This run uses the ASAP7 PDK with modified .lib files. The gates' delay, capacitance and power values were changed, so the results differ from those of the original ASAP7. The other PDK files (.lef, .gds, wire RC) are unchanged.

## src/rtl/seq_div.sv

```systemverilog
// seq_div: 4-step restoring divider on sign-magnitude operands (5-bit dividend / 3-bit divisor).
// Ports:
//   clk              sole clock, rising edge
//   rst              synchronous active-high reset
//   i_start          begin a division (sampled only in IDLE)
//   i_dividend[4:0]  sign-magnitude, [4]=sign, [3:0]=magnitude
//   i_divisor[2:0]   sign-magnitude, [2]=sign, [1:0]=magnitude
//   o_quotient[4:0]  sign-magnitude result, held until the next completion
//   o_remainder[2:0] sign-magnitude remainder (only with DIV_REM_EN)
//   o_busy           high while iterating
//   o_done           one-cycle pulse when results become valid
//   o_zero_flag      quotient magnitude is zero
//   o_negative_flag  quotient sign bit
//   o_div_by_zero    last accepted divisor magnitude was zero
// Build option: define DIV_REM_EN to expose the remainder port and register.
module seq_div (
    input  logic       clk,
    input  logic       rst,
    input  logic       i_start,
    input  logic [4:0] i_dividend,
    input  logic [2:0] i_divisor,
    output logic [4:0] o_quotient,
`ifdef DIV_REM_EN
    output logic [2:0] o_remainder,
`endif
    output logic       o_busy,
    output logic       o_done,
    output logic       o_zero_flag,
    output logic       o_negative_flag,
    output logic       o_div_by_zero
);
    typedef enum logic [1:0] {IDLE, RUN, DONE} state_t;
    state_t     r_state, w_next;
    logic [3:0] r_q;
    logic [1:0] r_rem, r_dvs, r_cnt;
    logic       r_qs, r_dbz_pend, r_dbz;
    logic [4:0] r_quot;
    logic       w_accept, w_last, w_qbit;
    logic [2:0] w_shift;
    logic [3:0] w_diff, w_qmag;
    logic [1:0] w_rem_n;
`ifdef DIV_REM_EN
    logic       r_rs;
    logic [2:0] r_remo;
`endif
    assign w_accept = (r_state == IDLE) && i_start && !r_dbz_pend;
    assign w_last   = (r_state == RUN) && (r_cnt == 2'd3);
    // r_q holds unconsumed dividend bits at the top and new quotient bits at the bottom
    assign w_shift  = {r_rem, r_q[3]};
    assign w_diff   = {1'b0, w_shift} - {2'b00, r_dvs};
    assign w_qbit   = ~w_diff[3];
    assign w_rem_n  = w_qbit ? w_diff[1:0] : w_shift[1:0];
    assign w_qmag   = {r_q[2:0], w_qbit};
    // A zero divisor waits one cycle in IDLE (r_dbz_pend) so DONE lands one edge after
    // the start without ever passing through RUN.
    always_comb begin
        w_next = (r_state == IDLE) ? (r_dbz_pend ? DONE : (w_accept && |i_divisor[1:0]) ? RUN : IDLE)
               : (r_state == RUN)  ? (w_last ? DONE : RUN)
               : IDLE;
    end
    always_ff @(posedge clk) begin
        if (rst) r_state <= IDLE;
        else     r_state <= w_next;
    end
    always_ff @(posedge clk) begin
        if (rst) begin
            r_q        <= '0;
            r_rem      <= '0;
            r_dvs      <= '0;
            r_cnt      <= '0;
            r_qs       <= 1'b0;
            r_dbz_pend <= 1'b0;
            r_dbz      <= 1'b0;
            r_quot     <= '0;
`ifdef DIV_REM_EN
            r_rs       <= 1'b0;
            r_remo     <= '0;
`endif
        end else begin
            r_dbz_pend <= w_accept && (i_divisor[1:0] == 2'b00);
            if (w_accept) begin
                r_q   <= i_dividend[3:0];
                r_rem <= '0;
                r_cnt <= '0;
                r_dvs <= i_divisor[1:0];
                r_qs  <= i_dividend[4] ^ i_divisor[2];
`ifdef DIV_REM_EN
                r_rs  <= i_dividend[4];
`endif
            end else if (r_state == RUN) begin
                r_q   <= w_qmag;
                r_rem <= w_rem_n;
                r_cnt <= r_cnt + 2'd1;
            end
            if (r_dbz_pend) begin
                r_quot <= '0;
                r_dbz  <= 1'b1;
`ifdef DIV_REM_EN
                r_remo <= '0;
`endif
            end else if (w_last) begin
                r_quot <= {r_qs && |w_qmag, w_qmag};
                r_dbz  <= 1'b0;
`ifdef DIV_REM_EN
                r_remo <= {r_rs && |w_rem_n, w_rem_n};
`endif
            end
        end
    end
    assign o_quotient      = r_quot;
`ifdef DIV_REM_EN
    assign o_remainder     = r_remo;
`endif
    assign o_busy          = (r_state == RUN);
    assign o_done          = (r_state == DONE);
    assign o_zero_flag     = (r_quot[3:0] == 4'd0);
    assign o_negative_flag = r_quot[4];
    assign o_div_by_zero   = r_dbz;
endmodule

```

## config.mk

```make
export PLATFORM = asap7
export DESIGN_NAME = seq_div
export DESIGN_NICKNAME = d
export VERILOG_FILES = /design/src/rtl/seq_div.sv
export SDC_FILE = /design/constraint.sdc
export NUM_CORES = 1
export LEC_CHECK = 0
export ABC_AREA = 1
export BC_NLDM_LIB_FILES = /design/modified/asap7sc7p5t_AO_RVT_FF_nldm_211120.lib /design/modified/asap7sc7p5t_INVBUF_RVT_FF_nldm_220122.lib /design/modified/asap7sc7p5t_OA_RVT_FF_nldm_211120.lib /design/modified/asap7sc7p5t_SIMPLE_RVT_FF_nldm_211120.lib /design/modified/asap7sc7p5t_SEQ_RVT_FF_nldm_220123.lib
export BUFFER_PORTS_ARGS = -buffer_cell BUFx2_ASAP7_75t_R
export CAP_MARGIN = 20
export CORE_MARGIN = 0.5
export CORE_UTILIZATION = 50
export CORNER = BC
export CTS_CLUSTER_SIZE = 10
export DETAILED_ROUTE_END_ITERATION = 12
export PLACE_DENSITY = 0.74
export SYNTH_ARGS = -nofsm -noshare
export SYNTH_HDL_FRONTEND = slang
export SYNTH_SLANG_ARGS = --single-unit
```

## constraint.sdc

```tcl
# times in ps, capacitances in fF
create_clock -name clk -period 220 [get_ports clk]
set_clock_uncertainty 15 [all_clocks]
set_input_delay 0 -clock clk [delete_from_list [all_inputs] [get_ports clk]]
set_output_delay 0 -clock clk [all_outputs]
set_load 5 [all_outputs]
```

## asap7_excerpts/config.mk

```make
# From asap7/config.mk (excerpt)
# The design's config.mk overrides what is set with ?=.
export DONT_USE_CELLS          = *x1p*_ASAP7* *xp*_ASAP7*
export DONT_USE_CELLS          += SDF* ICG*
export IO_PLACER_H             ?= M4
export IO_PLACER_V             ?= M5
export PLACE_DENSITY ?= 0.60
export MIN_ROUTING_LAYER       ?= M2
export MIN_CLK_ROUTING_LAYER   ?= M4
export MAX_ROUTING_LAYER       ?= M7
```

## asap7_excerpts/tech.lef

```lef
# From asap7/lef/asap7_tech_1x_201209.lef (excerpt)
LAYER M1
  TYPE ROUTING ;
  DIRECTION VERTICAL ;
  PITCH 0.036 ;
  WIDTH 0.018 ;
END M1
LAYER M2
  TYPE ROUTING ;
  DIRECTION HORIZONTAL ;
  WIDTH 0.018 ;
  PITCH 0.045 0.036 ;
END M2
LAYER M3
  TYPE ROUTING ;
  DIRECTION VERTICAL ;
  PITCH 0.036 ;
  WIDTH 0.018 ;
END M3
LAYER M4
  TYPE ROUTING ;
  DIRECTION HORIZONTAL ;
  PITCH 0.048 ;
  WIDTH 0.024 ;
END M4
LAYER M5
  TYPE ROUTING ;
  DIRECTION VERTICAL ;
  PITCH 0.048 ;
  WIDTH 0.024 ;
END M5
LAYER M6
  TYPE ROUTING ;
  DIRECTION HORIZONTAL ;
  PITCH 0.064 ;
  WIDTH 0.032 ;
END M6
LAYER M7
  TYPE ROUTING ;
  DIRECTION VERTICAL ;
  PITCH 0.064 ;
  WIDTH 0.032 ;
  TYPE ROUTING ;
  DIRECTION VERTICAL ;
END M7
# From asap7/lef/asap7sc7p5t_28_R_1x_220121a.lef (excerpt)
SITE asap7sc7p5t
  CLASS CORE ;
  SIZE 0.054 BY 0.270 ;
END asap7sc7p5t
```

## asap7_excerpts/setRC.tcl

```tcl
# From asap7/setRC.tcl (excerpt)
# kohm/um and fF/um, for estimates until the routed wires are extracted.
set_layer_rc -layer M2 -resistance 4.62311E-02 -capacitance 1.84542E-01
set_layer_rc -layer M3 -resistance 3.63251E-02 -capacitance 1.53955E-01
set_layer_rc -layer M4 -resistance 2.03083E-02 -capacitance 1.89434E-01
set_layer_rc -layer M5 -resistance 1.93005E-02 -capacitance 1.71593E-01
set_layer_rc -layer M6 -resistance 1.18619E-02 -capacitance 1.76146E-01
set_layer_rc -layer M7 -resistance 1.25311E-02 -capacitance 1.47030E-01
set_wire_rc -signal -resistance 3.23151E-02 -capacitance 1.73323E-01
set_wire_rc -clock -resistance 5.13971E-02 -capacitance 1.44549E-01
```

## asap7_excerpts/modified/cells.lib

```liberty
/* modified .lib: these are not the original PDK's values */
/* An excerpt, not the whole library; the values are the modified ones that the flow read. It holds,
   for a selection of cell families, the type with the most instances after synthesis (run 1). Some
   cells of the worst setup path after layout (run 1) are included. Delay tables are given for some
   arcs of that path, cut to the rows and columns near its slews and loads. Where several tables fit
   an arc's edges, the slowest sets its delay; tables that set no delay on this path are left out.
   The other tables are samples, cut to their first index points. Units and nominal conditions, the
   same in each file, are given once. Other cells, attributes and tables are omitted. */
/* /design/modified/asap7sc7p5t_AO_RVT_FF_nldm_211120.lib (modified) */
library (asap7sc7p5t_AO_RVT_FF_nldm_211120) {
  delay_model : table_lookup;
  capacitive_load_unit (1,ff);
  leakage_power_unit : "1pW";
  time_unit : "1ps";
  voltage_unit : "1V";
  nom_voltage : 0.77;
  lu_table_template (delay_template_7x7_x1) {
    variable_1 : input_net_transition;
    variable_2 : total_output_net_capacitance;
  }
  power_lut_template (power_template_7x7_x1) {
    variable_1 : input_transition_time;
    variable_2 : total_output_net_capacitance;
  }
  cell (AOI21x1_ASAP7_75t_R) {
    area : 0.11664;
    leakage_power () {
      value : 58.9786;
    }
    pin (Y) {
      direction : output;
      function : "(!A1 * !B) + (!A2 * !B)";
      timing () {
        related_pin : "A2";
        timing_sense : negative_unate;
        timing_type : combinational;
        cell_rise (delay_template_7x7_x1) {
          index_1 ("5, 10, 20");
          index_2 ("0.72, 1.44");
          values ( \
            "6.06076, 7.55035", \
            "7.02037, 8.53024", \
            "8.4676, 10.2121" \
          );
        }
      }
      timing () {
        related_pin : "B";
        timing_sense : negative_unate;
        timing_type : combinational;
        when : "(A1 * !A2)";
        cell_fall (delay_template_7x7_x1) {
          index_1 ("10, 20, 40");
          index_2 ("0.36, 0.72, 1.44");
          values ( \
            "4.44589, 5.19091, 6.49764", \
            "5.54397, 6.5416, 8.2348", \
            "7.01352, 8.29424, 10.526" \
          );
        }
      }
      internal_power () {
        related_pin : "B";
        when : "(!A1 * !A2)";
        rise_power (power_template_7x7_x1) {
          index_1 ("5, 10, 20");
          index_2 ("0.36, 0.72");
          values ( \
            "0.42224, 0.428457", \
            "0.415134, 0.418583", \
            "0.420653, 0.421886" \
          );
        }
      }
    }
    pin (A1) {
      direction : input;
      capacitance : 1.89688;
      rise_capacitance : 1.87162;
      fall_capacitance : 1.89688;
    }
    pin (A2) {
      direction : input;
      capacitance : 1.66735;
      rise_capacitance : 1.66593;
      fall_capacitance : 1.66735;
    }
    pin (B) {
      direction : input;
      capacitance : 1.89968;
      rise_capacitance : 1.89968;
      fall_capacitance : 1.89587;
    }
  }
}
/* /design/modified/asap7sc7p5t_INVBUF_RVT_FF_nldm_220122.lib (modified) */
library (asap7sc7p5t_INVBUF_RVT_FF_nldm_211120) {
  lu_table_template (delay_template_7x7_x1) {
    variable_1 : input_net_transition;
    variable_2 : total_output_net_capacitance;
  }
  cell (BUFx2_ASAP7_75t_R) {
    area : 0.0729;
    pin (Y) {
      direction : output;
      function : "A";
      timing () {
        related_pin : "A";
        timing_sense : positive_unate;
        timing_type : combinational;
        cell_rise (delay_template_7x7_x1) {
          index_1 ("5, 10, 20, 40");
          index_2 ("1.44, 2.88");
          values ( \
            "13.4747, 15.9031", \
            "15.0938, 17.516", \
            "17.9631, 20.3702", \
            "21.8586, 24.3432" \
          );
        }
        cell_fall (delay_template_7x7_x1) {
          index_1 ("10, 20, 40");
          index_2 ("1.44, 2.88, 5.76");
          values ( \
            "15.7847, 18.1074, 22.0829", \
            "19.0665, 21.3984, 25.3767", \
            "24.0588, 26.5265, 30.6405" \
          );
        }
      }
    }
    pin (A) {
      direction : input;
      capacitance : 0.83094;
      rise_capacitance : 0.83094;
      fall_capacitance : 0.830457;
    }
  }
  cell (BUFx6f_ASAP7_75t_R) {
    area : 0.1458;
    leakage_power () {
      value : 122.637;
    }
    pin (Y) {
      direction : output;
      function : "A";
    }
    pin (A) {
      direction : input;
      capacitance : 1.91975;
      rise_capacitance : 1.91975;
      fall_capacitance : 1.91465;
    }
  }
  cell (INVx1_ASAP7_75t_R) {
    area : 0.04374;
    leakage_power () {
      value : 25.1145;
    }
    pin (Y) {
      direction : output;
      function : "!A";
      timing () {
        related_pin : "A";
        timing_sense : negative_unate;
        timing_type : combinational;
        cell_rise (delay_template_7x7_x1) {
          index_1 ("20, 40, 80");
          index_2 ("5.76, 11.52");
          values ( \
            "22.7308, 37.1632", \
            "29.3843, 44.0455", \
            "39.5552, 57.3058" \
          );
        }
      }
    }
    pin (A) {
      direction : input;
      capacitance : 0.847808;
      rise_capacitance : 0.847761;
      fall_capacitance : 0.847808;
    }
  }
}
/* /design/modified/asap7sc7p5t_OA_RVT_FF_nldm_211120.lib (modified) */
library (asap7sc7p5t_OA_RVT_FF_nldm_211120) {
  lu_table_template (delay_template_7x7_x1) {
    variable_1 : input_net_transition;
    variable_2 : total_output_net_capacitance;
  }
  cell (OA21x2_ASAP7_75t_R) {
    area : 0.10206;
    leakage_power () {
      value : 112.473;
    }
    pin (Y) {
      direction : output;
      function : "(A1 * B) + (A2 * B)";
      timing () {
        related_pin : "A1";
        timing_sense : positive_unate;
        timing_type : combinational;
        cell_rise (delay_template_7x7_x1) {
          index_1 ("5, 10");
          index_2 ("1.44, 2.88, 5.76");
          values ( \
            "16.5691, 19.25, 23.842", \
            "18.1173, 20.7988, 25.3873" \
          );
        }
      }
    }
    pin (A1) {
      direction : input;
      capacitance : 0.754396;
      rise_capacitance : 0.744346;
      fall_capacitance : 0.754396;
    }
    pin (A2) {
      direction : input;
      capacitance : 0.791158;
      rise_capacitance : 0.791158;
      fall_capacitance : 0.791074;
    }
    pin (B) {
      direction : input;
      capacitance : 0.776312;
      rise_capacitance : 0.776312;
      fall_capacitance : 0.767687;
    }
  }
}
/* /design/modified/asap7sc7p5t_SIMPLE_RVT_FF_nldm_211120.lib (modified) */
library (asap7sc7p5t_SIMPLE_RVT_FF_nldm_250407) {
  lu_table_template (delay_template_7x7) {
    variable_1 : input_net_transition;
    variable_2 : total_output_net_capacitance;
  }
  power_lut_template (power_template_7x7) {
    variable_1 : input_transition_time;
    variable_2 : total_output_net_capacitance;
  }
  cell (AND3x1_ASAP7_75t_R) {
    area : 0.08748;
    cell_leakage_power : 52.8755;
    leakage_power () {
      value : 52.8755;
    }
    pin (Y) {
      direction : output;
      function : "(A * B * C)";
      timing () {
        related_pin : "B";
        timing_sense : positive_unate;
        timing_type : combinational;
        cell_rise (delay_template_7x7) {
          index_1 ("40, 80, 160");
          index_2 ("1.44, 2.88");
          values ( \
            "22.4653, 26.5731", \
            "26.0708, 30.2156", \
            "31.2169, 35.5301" \
          );
        }
      }
    }
    pin (A) {
      direction : input;
      capacitance : 0.757854;
      rise_capacitance : 0.75681;
      fall_capacitance : 0.757854;
    }
    pin (B) {
      direction : input;
      capacitance : 0.710439;
      rise_capacitance : 0.710439;
      fall_capacitance : 0.69748;
    }
    pin (C) {
      direction : input;
      capacitance : 0.748684;
      rise_capacitance : 0.748684;
      fall_capacitance : 0.734834;
    }
  }
  cell (NAND2x1_ASAP7_75t_R) {
    area : 0.08748;
    cell_leakage_power : 37.9719;
    leakage_power () {
      value : 37.9719;
    }
    pin (Y) {
      direction : output;
      function : "(!A) + (!B)";
      timing () {
        related_pin : "A";
        timing_sense : negative_unate;
        timing_type : combinational;
        cell_rise (delay_template_7x7) {
          index_1 ("5, 10");
          index_2 ("0.72, 1.44, 2.88");
          values ( \
            "5.81621, 7.3179, 10.237", \
            "7.04549, 8.55615, 11.4951" \
          );
        }
      }
      internal_power () {
        related_pin : "B";
        rise_power (power_template_7x7) {
          index_1 ("5, 10, 20");
          index_2 ("0.72, 1.44, 2.88");
          values ( \
            "0.290071, 0.317141, 0.34191", \
            "0.264562, 0.288048, 0.315366", \
            "0.255544, 0.269594, 0.288444" \
          );
        }
      }
    }
    pin (A) {
      direction : input;
      capacitance : 1.32715;
      rise_capacitance : 1.32715;
      fall_capacitance : 1.28573;
    }
    pin (B) {
      direction : input;
      capacitance : 1.32908;
      rise_capacitance : 1.3271;
      fall_capacitance : 1.32908;
    }
  }
  cell (NOR2x1_ASAP7_75t_R) {
    area : 0.08748;
    cell_leakage_power : 38.5332;
    leakage_power () {
      value : 38.5332;
    }
    pin (Y) {
      direction : output;
      function : "(!A * !B)";
      timing () {
        related_pin : "A";
        timing_sense : negative_unate;
        timing_type : combinational;
        cell_rise (delay_template_7x7) {
          index_1 ("5, 10");
          index_2 ("0.72, 1.44, 2.88");
          values ( \
            "5.14832, 6.5817, 9.3852", \
            "6.07307, 7.5522, 10.3697" \
          );
        }
      }
    }
    pin (A) {
      direction : input;
      capacitance : 1.5579;
      rise_capacitance : 1.50543;
      fall_capacitance : 1.5579;
    }
    pin (B) {
      direction : input;
      capacitance : 1.57899;
      rise_capacitance : 1.57899;
      fall_capacitance : 1.57619;
    }
  }
  cell (OR3x4_ASAP7_75t_R) {
    area : 0.13122;
    cell_leakage_power : 163.673;
    leakage_power () {
      value : 163.673;
    }
    pin (Y) {
      direction : output;
      function : "(A) + (B) + (C)";
      timing () {
        related_pin : "A";
        timing_sense : positive_unate;
        timing_type : combinational;
        cell_rise (delay_template_7x7) {
          index_1 ("5, 10");
          index_2 ("2.88, 5.76, 11.52");
          values ( \
            "10.0948, 11.7621, 14.6497", \
            "11.1615, 12.8273, 15.7126" \
          );
        }
      }
    }
    pin (A) {
      direction : input;
      capacitance : 0.857326;
      rise_capacitance : 0.857326;
      fall_capacitance : 0.856131;
    }
    pin (B) {
      direction : input;
      capacitance : 0.803436;
      rise_capacitance : 0.787745;
      fall_capacitance : 0.803436;
    }
    pin (C) {
      direction : input;
      capacitance : 0.841379;
      rise_capacitance : 0.824861;
      fall_capacitance : 0.841379;
    }
  }
  cell (XOR2x2_ASAP7_75t_R) {
    area : 0.16038;
    cell_leakage_power : 100.941;
    leakage_power () {
      value : 100.941;
    }
    pin (Y) {
      direction : output;
      function : "(A * !B) + (!A * B)";
      timing () {
        related_pin : "A";
        timing_sense : non_unate;
        timing_type : combinational;
        cell_rise (delay_template_7x7) {
          index_1 ("5, 10, 20");
          index_2 ("1.44, 2.88, 5.76");
          values ( \
            "17.1338, 19.0513, 22.3156", \
            "18.2221, 20.1427, 23.4064", \
            "20.1149, 22.0372, 25.3028" \
          );
        }
      }
    }
    pin (A) {
      direction : input;
      capacitance : 1.46386;
      rise_capacitance : 1.35052;
      fall_capacitance : 1.46386;
    }
    pin (B) {
      direction : input;
      capacitance : 1.59016;
      rise_capacitance : 1.59016;
      fall_capacitance : 1.58054;
    }
  }
}
/* /design/modified/asap7sc7p5t_SEQ_RVT_FF_nldm_220123.lib (modified) */
library (asap7sc7p5t_SEQ_RVT_FF_nldm_220123) {
  lu_table_template (delay_template_7x7) {
    variable_1 : input_net_transition;
    variable_2 : total_output_net_capacitance;
  }
  power_lut_template (passive_power_template_7x1) {
    variable_1 : input_transition_time;
  }
  cell (DFFHQNx1_ASAP7_75t_R) {
    area : 0.2916;
    leakage_power () {
      value : 82.8839;
    }
    pin (QN) {
      direction : output;
      function : "IQN";
      timing () {
        related_pin : "CLK";
        timing_sense : non_unate;
        timing_type : rising_edge;
        cell_fall (delay_template_7x7) {
          index_1 ("20, 40");
          index_2 ("5.76, 11.52");
          values ( \
            "46.4668, 59.041", \
            "49.7985, 62.3639" \
          );
        }
      }
    }
    pin (CLK) {
      direction : input;
      capacitance : 0.783015;
      rise_capacitance : 0.776174;
      fall_capacitance : 0.783015;
      internal_power () {
        when : "(!D * !QN)";
        fall_power (passive_power_template_7x1) {
          index_1 ("5, 10, 20");
          values ( \
            "0.547454, 0.543034, 0.539102" \
          );
        }
      }
    }
    pin (D) {
      direction : input;
      capacitance : 0.932025;
      rise_capacitance : 0.932025;
      fall_capacitance : 0.928884;
    }
    ff (IQN,IQNN) {
      clocked_on : "CLK";
      next_state : "!D";
    }
  }
}
```

(results with the modified .lib)
# == Word-level counts from Yosys, hierarchy flattened ==
# Index checks and enable logic that the tools add are counted.
# classes
eq_ne,3
addsub,2
mux,10
n_bitwise,2
n_reduce_logical,16
# ops
op,count
$mux 2,5
$mux 4,2
$logic_and 1x1->1,6
$reduce_or 2->1,3
$eq 2x2->1 const B,2
$logic_not 2->1,2
$logic_not 4->1,1
$reduce_bool 2->1,2
$reduce_or 4->1,1
$sub 3x2->4,1
$mux 1,3
$add 2x1->2 const B,1
$eq 2x1->1 const B,1
$logic_not 1->1,1
$not 1->1,1
$xor 1x1->1,1
# word_totals
word_cells,42
ff_bits,20

# == Longest topological paths before layout ==
# Gate-level depths: netlist (run 1).
# logic_depth
word_depth,7
ltp_mapped,7
ltp_nobuf,7

# == Least setup slack after synthesis (run 1) ==
# OpenSTA, ideal clock, no wires.
# synth_timing
path_type,reg2reg
from,reg r_state[1]
to,reg r_quot[3] (netlist: o_quotient[3])
setup_slack_ps,58.4
setup_time_ps,12.7
required_time_ps,192.3
stages_incl_launch_ff,8
arrival_ps,133.9
path_buffers,1
cell_sequence,DFFHQNx1 BUFx6f INVx6 NOR2x2 NAND2x2 INVx6 AO21x2 AOI21x1
# synth_via
elab_chain_len,2
# synth_rtl
item,line,source
start: declaration,33,"state_t r_state, w_next;"
start signal: assignment,63,else r_state <= w_next;
$eq 2x1->1,-,
net o_busy,26,"output logic o_busy,"
$logic_and 1x1->1,47,assign w_last = (r_state == RUN) && (r_cnt == 2'd3);
end signal: assignment,102,"r_quot <= {r_qs && |w_qmag, w_qmag};"
end: declaration,37,logic [4:0] r_quot;
# The timed path passes the listed nets, and every way through them passes these cells.
# A chain may end at the register's enable or synchronous reset.

# == Worst setup path after layout (run 1) ==
# layout_timing
from,reg r_state[0]
to,reg r_q[1]
# layout_via
elab_chain_len,4
word_cells_on_any_way,6
cone_classes,1 x eq/ne; 1 x mux; 4 x reduce/logical
# layout_rtl
item,line,source
$logic_not 2->1,46,assign w_accept = (r_state == IDLE) && i_start && !r_dbz_pend;
$logic_and 1x1->1 (2 in series),46,
$mux 4 / $reduce_bool 2->1 (equally long branches),-,
end signal: assignment,82,r_q <= i_dividend[3:0];
end signal: assignment,91,r_q <= w_qmag;
end: declaration,34,logic [3:0] r_q;
# Parallel ways exist; a longest one is shown, timed or not.

# == Use of the excerpt's cells after synthesis (run 1) ==
# synth_cells_by_type
lib_cell,count,area_um2
INVx1,25,1.094
DFFHQNx1,20,5.832
NAND2x1,17,1.487
AOI21x1,16,1.866
NOR2x1,11,0.962
AND3x1,7,0.612
XOR2x2,2,0.321
BUFx6f,2,0.292
OA21x2,2,0.204
OR3x4,1,0.131
BUFx2,1,0.073
other types (13),24,2.595
total,128,15.469

# == Cell delays on the worst setup path of the routed design (run 1) ==
# With extracted wires. A load is pins plus wire; the timer also models wire resistance, so a delay can differ from the table's value at that load.
# layout_path_start
path_type,reg2reg
launch_clk_at_ps,41.3
# layout_path_arcs
lib_cell,pins,edges,wire_delay_in_ps,in_slew_ps,fanout,load_cap_fF,arc_delay_ps
DFFHQNx1,CLK -> QN,rise -> fall,0.0,36.0,5,7.83,53.3
INVx1,A -> Y,fall -> rise,0.8,42.6,8,8.50,36.6
AND3x1,B -> Y,rise -> rise,0.8,56.6,1,2.07,25.7
AOI21x1,B -> Y,rise -> fall,0.2,16.3,1,1.24,7.1
BUFx2,A -> Y,fall -> fall,0.2,10.4,1,1.89,16.6
AOI21x1,A2 -> Y,fall -> rise,0.2,8.7,1,0.85,7.0
BUFx2,A -> Y,rise -> rise,0.0,13.8,1,0.99,15.4
# layout_path_end
arrival_ps,205.2
required_time_ps,239.7
setup_slack_ps,34.4

(results with the modified .lib)
==> parameters.txt, run 1 <==
Parameter                              Value

Cells and area
  Fraction of final layout cells sized beyond drive strength 1 ... 39.56%
  Antenna fix cells ... 0
  Final cell area excluding filler cells ... between 20 and 25 um2
  Final core area utilization ... just under 70%
  Syn-to-layout area delta ... 32.24%
  Total Nets Final ... 194

Timing
  Final Max Tran Viols ... 0
  Worst slack on hold paths ... around 1.9 ps
  Period utilization ... between 80% and 90%
  Setup Viol. Count Final ... 0
  Final total negative setup slack ... 0 ps
  Worst-case headroom to the max-slew limit ... 75.03%
  Minimum clock period ... around 190 ps
  F_max ... between 5 and 6 GHz
  Actual slew at the worst max-slew pin ... 79.92 ps
  RSZ-0062 raised after global routing ... false
  Number of endpoints with negative hold slack in the final report ... 0

Power and ir drop
  Power per unit of standard cell area ... roughly 15,000 nW/um2
  Worst IR drop on VDD ... slightly above 7 mV
  Pleak ... 7.492 nW
  Design Power ... 0.0002983 W

Floorplan
  Die outline area ... roughly 43 um2
  Area of the core ... between 20 and 30 um2
  # rows ... 20
  Die height ... between 6 and 7 um
  Die X-Extent ... ~6.6 um
  Initial core utilization ... a little over half
  Top-Level Pins ... 21

Placed design
  Final Wtd Congestion ... just under 0.5
  Port Buf Inserts ... 20
  Post-detail-place hpwl ... about 200 um
  Cell area reported after detailed placement ... about 18 um2

Synthesis
  Top post-synthesis cells by area ... DFFHQNx1, AOI21x1, NAND2x1
  Netlist cell types ... 24
  Sequential fraction of the synthesis area ... 37.70%
  Portion of synthesized cell area occupied by the leading cell type ... 37.70%
  Number of warnings issued by yosys ... 1
  Post-Synthesis Cells ... 128
  Post-Syn Area per Cell ... 0.1209 um2
  Cell accounting for the most synthesized area ... DFFHQNx1
  Net count after synthesis ... around 140
  Number of storage elements in the synthesis netlist ... 20
  Post-Synthesis Cell Area ... 15.47 um2

Min path
  Source of the worst hold timing path ... i_start
  Hold WC Path Type ... in -> reg
  WHS Path Cells ... 6

Clock tree
  Clock sink count ... 20
  Total clock buffers created by CTS ... 3
  Insertion delay of the later-clocked pin in the worst-skew pair ... about 42 ps
  Number of H-tree levels ... 1
  Clock transition at the register clock pins on the worst setup and hold paths after CTS ... 36 ps
  TritonCTS clock tree ... done
  Buffer levels on the longest clock path ... 2
  Post-CTS setup buffer count ... 0
  CTS hold repair buffers ... 34
  Number of gates resized after CTS ... 0
  Clock tree root buffer cell ... BUFx2

Setup path
  Number of cells traversed by the worst register-to-register path ... 6
  Critical register-to-register path startpoint ... r_state[0]
  Path type of the worst setup path ... reg -> reg
  Largest fanout on the critical path ... 8
  Arr. time, crit path ... 205 ps
  Worst-path cell chain ... INVx1, AND3x1, AOI21x1, BUFx2, AOI21x1, BUFx2
  Family with the most delay on the worst path ... buffers and inverters
  Setup crit start ... r_state[0]
  Crit. path cell count ... 6
  Largest incremental delay on the critical path ... ~53 ps
  Data required, critical path ... about 240 ps
  Crit. End Element ... flop
  Buffers plus inverters on the worst setup path ... 3
  Critical Path Source Type ... flop
  Cell at the slowest stage of the critical path ... DFFHQNx1

Route
  Iteration-0 DRC Markers ... 14
  DRC violation count after routing ... 0
  DRT Wirelength ... around 280 um
  Remaining antenna violation count after routing ... 0
  Post-DR vias/cell ... about 5.5
  Detailed-routing iteration count for the pre-antenna-repair pass ... 2
  Detailed-route wire length per cell ... about 1.2 um
  Via count ... 1,213

Global routing
  Global-route wire length before repair ... ~480 um
  Number of global-route vias before repair ... ~1.2k
  Pin count of the biggest net entering global routing ... 12
  GR Overflow Total ... 0
  Total routing resource utilization after global routing ... under 10%

Status
  Outcome ... finished clean

Run
  Max capacitance violation total ... 0
[synthesized netlist by cell type (all sizes together)]
library cell   n
NAND2         18
AND2           1
XOR2           2
AO22           4
OR4            1
AND3           7
DFFHQN        20
AOI21         16
NOR2          12
AO21           9
BUF            4
XNOR2          1
OA21           2
INV           27
OR3            1
OR2            1
AND4           2
[final timing paths]
| kind | slack [ps] | endpoint |
|---|---|---|
| worst max register to register | 34 | r_q[1] |
| worst max-delay path | 34 | r_q[1] |
| worst min register to register | 20 | o_quotient[2] |
| worst min-delay path | 2 | r_state[0] |
[layout by cell type, fill, tap and decap left out, types with 4 or more instances in the layout]
cell	netlist	routed
AND3x1	7	7
NAND2x1	17	17
NOR2x1	11	11
AOI21x1	16	16
BUFx2	1	57
AO22x1	4	4
AO21x1	8	8
DFFHQNx1	20	20
INVx1	25	25
[registers in the layout, summed over array words and instances, names as in the netlist]
register and cells:
o_div_by_zero 1, o_quotient 5, r_cnt 2, r_dbz_pend 1, r_dvs 2, r_q 4
r_qs 1, r_rem 2, r_state 2
[worst reg2reg max path: cells and delay by family, from the launching register on]
kind	cells	stage delay [ps]
flops	1	53
simple gates	1	27
compound gates	2	14
buf+inv	3	70
[cell type report]
cell class / count / area (um2)
fillers: 155 / 9.287
multi-input cells: 77 / 7.859
flip-flops and latches: 20 / 5.832
repair buffers: 54 / 3.937
inverters: 27 / 1.327
well taps: 40 / 1.166
clock buffers: 4 / 0.3353
[cell families (layout without fill, tap and decap cells)]
logic type      Yosys count  count (layout)  share of synthesized area [%]
flops                    20              20                          37.70
buf+inv                  31              85                          11.50
compound gates           31              31                          21.96
xor+xnor                  3               3                          3.110
simple gates             43              43                          25.73
[where the power goes]
group,leakage [nW],switching (W),internal [W],total (W)
clock,0.102,0.0000601,0.0000214,0.0000815
sequential,1.80,0.00000904,0.000111,0.000120
combinational,5.59,0.0000592,0.0000379,0.0000971
total,7.49,0.000128,0.000170,0.000298
[stage by stage]
stage	worst slack (ps)	cells
after floorplan	58.38	128
after global placement	45.29	184
after detailed placement	43.07	184
after CTS	37.14	222
after global routing	30.98	222
final	34.45	222
[layer usage]
layer / up-vias / wire length (um) / track usage (%)
M7: - / 0 / 0
M3: 61 / 148 / 19.98
M2: 625 / 96 / 18.39
M1: 509 / - / -
M5: 2 / 8 / 2.345
M4: 16 / 23 / 1.787
M6: 0 / 0 / 0
(Power assumes the default switching activity.)
==> run 2: changes to the inputs <==
- clock period: 220 -> 175 ps (I/O delays scaled with it)
(results with the modified .lib)
==> parameters.txt, run 2 (same netlist as run 1, synthesis figures left out) <==
Parameter                              Value

Cells and area
  Syn-to-layout area delta ... 36.95%
  Final cell area excluding filler cells ... between 20 and 25 um2
  Commonest non-fill, non-tap cells in the layout ... BUFx2, INVx1, DFFHQNx1
  FF/Latch Area ... around 6 um2
  Final core area utilization ... between 70% and 80%
  Filler instances ... roughly 160
  Area taken by multi-input logic gates ... a little under 8 um2
  Antenna fix cells ... 0
  Fraction of final layout cells sized beyond drive strength 1 ... between 40% and 50%
  Total Nets Final ... 203
  Most frequent standard cell in the layout excluding fill and tap cells ... BUFx2
  Largest register FFs ... 5

Power and ir drop
  Worst IR drop on VDD ... around 10 mV
  Power per unit of standard cell area ... approximately 18,000 nW/um2
  Pleak ... between 7 and 8 nW

Setup path
  Crit. End Element ... flop
  Largest fanout on the critical path ... 4
  Data required, critical path ... around 200 ps
  Path type of the worst setup path ... reg -> reg
  Arr. time, crit path ... ~190 ps
  Critical Path Source Type ... flop
  Number of cells traversed by the worst register-to-register path ... 6

Timing
  Setup ws final ... roughly 4.5 ps
  F_max ... approximately 5.9 GHz
  RSZ-0062 raised after global routing ... false
  Minimum clock period ... between 150 and 200 ps
  Period utilization ... 97.42%
  Final Max Tran Viols ... 0
  Setup Viol. Count Final ... 0
  Number of endpoints with negative hold slack in the final report ... 0
  Worst-case headroom to the max-slew limit ... between 80% and 90%
  Actual slew at the worst max-slew pin ... approximately 47 ps
  Final total negative setup slack ... 0 ps

Placed design
  Cell area reported after detailed placement ... between 15 and 20 um2
  Final Wtd Congestion ... between 0.4 and 0.5
  Port Buf Inserts ... 20
  Post-detail-place hpwl ... 207.6 um
  Worst setup slack before clock tree synthesis ... about 15 ps

Route
  Detailed-routing iteration count for the pre-antenna-repair pass ... 2
  DRT Wirelength ... 283 um
  Iteration-0 DRC Markers ... 16
  Remaining antenna violation count after routing ... 0
  Via count ... between 1k and 1.5k
  Post-DR vias/cell ... around 5.3
  Detailed-route wire length per cell ... about 1.2 um
  DRC violation count after routing ... 0

Run
  Max capacitance violation total ... 0

Clock tree
  Clock tree root buffer cell ... BUFx2
  Number of H-tree levels ... 1
  TritonCTS clock tree ... done
  Buffer levels on the longest clock path ... 2
  Insertion delay of the later-clocked pin in the worst-skew pair ... between 40 and 50 ps
  Total clock buffers created by CTS ... 3
  Clock transition at the register clock pins on the worst setup and hold paths after CTS ... between 30 and 40 ps
  Clock sink count ... 20

Min path
  WHS Path Cells ... 6
  Hold WC Path Type ... in -> reg

Floorplan
  Initial core utilization ... between 50% and 60%
  # rows ... 20
  Area of the core ... 29.74 um2
  Die outline area ... 43.06 um2
  Die X-Extent ... 6.562 um
  Die height ... 6.562 um
  Top-Level Pins ... 21

Global routing
  Number of global-route vias before repair ... around 1.2k
  Total routing resource utilization after global routing ... roughly 9.2%
  GR Overflow Total ... 0
  Global-route wire length before repair ... about 500 um
  Pin count of the biggest net entering global routing ... 12

Status
  Outcome ... finished clean
[run 2: stage by stage]
step / power (W) / hold slack [ps] / instances
finish: 0.0003804 / 3.893 / 231
CTS: 0.0003798 / 3.553 / 231
floorplan: 0.0002477 / -11.53 / 128
global route: 0.0003903 / 3.874 / 231
global placement: 0.0002593 / 2.462 / 187
detailed placement: 0.0002604 / 2.692 / 187
[run 2: final timing paths]
| kind | start | end | slack, ps |
|---|---|---|---|
| worst max register to register | r_state[1] | r_dbz_pend | 5 |
| worst max-delay path | r_state[1] | r_dbz_pend | 5 |
| worst min register to register | r_q[1] | o_quotient[2] | 19 |
| worst min-delay path | i_start | r_q[2] | 4 |
[run 2: power by group]
part	internal (W)	switching, W	total [W]	leakage [nW]
Combinational	0.0000507	0.0000787	0.000129	5.91
Clock	0.0000269	0.0000759	0.000103	0.102
Sequential	0.000139	0.00000888	0.000148	1.82
[run 2: cell type report]
cell class                      instances  share of cell area, %
Clock buffer                            4                  1.583
Inverter                               27                  6.263
Sequential cell                        20                  27.60
Multi-Input combinational cell         77                  37.10
Tap cell                               40                  5.506
Timing Repair Buffer                   63                  21.95
[run 2: layer usage]
layer	global-route usage [%]	up-vias	wire, um
M6	0	0	0
M7	0	-	0
M4	2.582	12	20
M5	2.039	0	3
M2	18.10	635	102
M1	-	527	-
M3	21.42	53	157
[run 2: worst max-delay path, stage by stage, from the launching register on]
cell and delay, ps:
DFFHQNx1 55, INVx6 11, OR3x4 24, NOR2x1 10
BUFx2 20, AND3x1 17, BUFx2 14
[run 2: timing repair]
item	4_1_cts	5_1_grt
gates resized for setup	1	0
hold endpoints to repair	15	0
setup buffers	1	0
hold buffers	39	0
setup endpoints to repair	1	0
==> run 3: changes to the inputs <==
--- a/constraint.sdc
+++ b/constraint.sdc
@@ -5,2 +5,2 @@
 set_output_delay 0 -clock clk [all_outputs]
-set_load 5 [all_outputs]
+set_load 1 [all_outputs]
(results with the modified .lib)
==> parameters.txt, run 3 (same netlist as run 1, synthesis figures left out) <==
Parameter                              Value

Status
  Outcome ... finished clean

Timing
  Number of endpoints with negative hold slack in the final report ... 0
  Worst-case headroom to the max-slew limit ... between 80% and 90%
  F_max ... about 6.0 GHz
  Actual slew at the worst max-slew pin ... 46.66 ps
  Minimum clock period ... around 170 ps
  Period utilization ... a little over nine tenths
  Final Max Tran Viols ... 0
  Final total negative setup slack ... 0 ps
  RSZ-0062 raised after global routing ... false
  Setup Viol. Count Final ... 0

Clock tree
  Clock tree root buffer cell ... BUFx2
  Number of H-tree levels ... 1
  Insertion delay of the later-clocked pin in the worst-skew pair ... 42 ps
  Buffer levels on the longest clock path ... 2
  TritonCTS clock tree ... done
  Clock transition at the register clock pins on the worst setup and hold paths after CTS ... between 30 and 40 ps
  Clock sink count ... 20
  Total clock buffers created by CTS ... 3

Setup path
  Setup crit start ... r_state[0]
  Largest fanout on the critical path ... 7
  Path type of the worst setup path ... reg -> out
  Data required, critical path ... around 160 ps
  Buffers plus inverters on the worst setup path ... 3
  Arr. time, crit path ... ~150 ps
  Worst-path cell chain ... INVx1, BUFx3, NOR2x1, BUFx2
  Family with the most delay on the worst path ... buffers and inverters
  Crit. End Element ... output pin
  Largest incremental delay on the critical path ... about 49 ps
  Critical register-to-register path startpoint ... r_state[1]
  Critical Path Source Type ... flop
  Cell at the slowest stage of the critical path ... DFFHQNx2

Global routing
  Total routing resource utilization after global routing ... 9.212%
  Pin count of the biggest net entering global routing ... 12
  Number of global-route vias before repair ... approximately 1.2k
  Global-route wire length before repair ... roughly 500 um
  GR Overflow Total ... 0

Route
  Detailed-route wire length per cell ... 1.245 um
  Detailed-routing iteration count for the pre-antenna-repair pass ... 2
  Remaining antenna violation count after routing ... 0
  DRT Wirelength ... between 200 and 300 um
  Iteration-0 DRC Markers ... 25
  DRC violation count after routing ... 0
  Post-DR vias/cell ... approximately 5.4
  Via count ... 1,266

Placed design
  Final Wtd Congestion ... about 0.48
  Port Buf Inserts ... 20
  Post-detail-place hpwl ... 207.6 um

Floorplan
  Initial core utilization ... 52.01%
  Area of the core ... approximately 30 um2
  Die X-Extent ... ~6.6 um
  Die height ... between 6 and 7 um
  Top-Level Pins ... 21
  Die outline area ... approximately 43 um2
  # rows ... 20

Cells and area
  Commonest non-fill, non-tap cells in the layout ... BUFx2, INVx1, DFFHQNx1
  Most frequent standard cell in the layout excluding fill and tap cells ... BUFx2
  Largest register FFs ... 5
  Filler instances ... approximately 150
  Total Nets Final ... 205
  Syn-to-layout area delta ... 38.36%
  FF/Latch Area ... between 5 and 6 um2
  Antenna fix cells ... 0
  Area taken by multi-input logic gates ... about 8 um2
  Final core area utilization ... between 70% and 80%
  Fraction of final layout cells sized beyond drive strength 1 ... between 40% and 50%

Power and ir drop
  Pleak ... between 7 and 8 nW
  Power per unit of standard cell area ... 17,790 nW/um2
  Worst IR drop on VDD ... between 10 and 15 mV

Run
  Max capacitance violation total ... 0

Min path
  Source of the worst hold timing path ... i_start
  Hold WC Path Type ... in -> reg
-- run 3: cell count changes in the layout (fill, tap and decap cells not counted), sizes merged --
cell and change:
BUF +2
-- run 3: worst paths after layout --
check	endpoint	slack (ps)	cells after the start
worst min register to register	o_quotient[2]	19	1
worst max-delay path	o_done	8	4
worst min-delay path	r_q[1]	6	6
worst max register to register	r_q[0]	10	7
-- run 3: timing repair --
action | in CTS | in global routing
setup buffers | 0 | 2
resized for setup | 0 | 1
hold buffers | 40 | 0
setup endpoints to repair | 0 | 1
endpoints found under the hold margin | 15 | 0
-- run 3: cell type report --
| cell class | instances | area share (%) |
|---|---|---|
| tap | 40 | 5.450 |
| sequential | 20 | 27.32 |
| clock buffer | 4 | 1.567 |
| timing repair buffer | 65 | 22.75 |
| multi-input combinational | 77 | 36.72 |
| inverter | 27 | 6.199 |
-- run 3: stage by stage --
| step | instances | instance area (um2) | hold WS (ps) | total power, W | setup WS, ps |
|---|---|---|---|---|---|
| finish | 233 | 21.40 | 5.986 | 0.0003808 | 8.468 |
| global route | 233 | 21.40 | 5.908 | 0.0003891 | 3.456 |
| CTS | 231 | 21.16 | 4.906 | 0.0003751 | 1.455 |
| detailed placement | 187 | 17.90 | 2.692 | 0.0002582 | 14.59 |
| global placement | 187 | 17.90 | 2.462 | 0.0002571 | 16.37 |
| floorplan | 128 | 15.47 | -11.53 | 0.0002455 | 13.95 |
-- run 3: power by group --
group	switching, W	internal (W)	total, W
combinational	0.0000756	0.0000518	0.000127
sequential	0.0000103	0.000139	0.000150
clock	0.0000769	0.0000269	0.000104
total	0.000163	0.000218	0.000381
-- run 3: layer usage --
layer  vias up  GRT usage, %  wire length [um]
M7           -             0                 0
M4          12         2.681                19
M5           0         2.039                 5
M2         670         18.21               107
M6           0             0                 0
M1         531             -                 -
M3          53         21.42               158
-- run 3: tightest hold or removal path, cell delays in order --
cell,delay [ps]
BUFx2,12
BUFx2,13
BUFx2,14
AND4x2,18
AOI21x1,10
AOI21x1,6
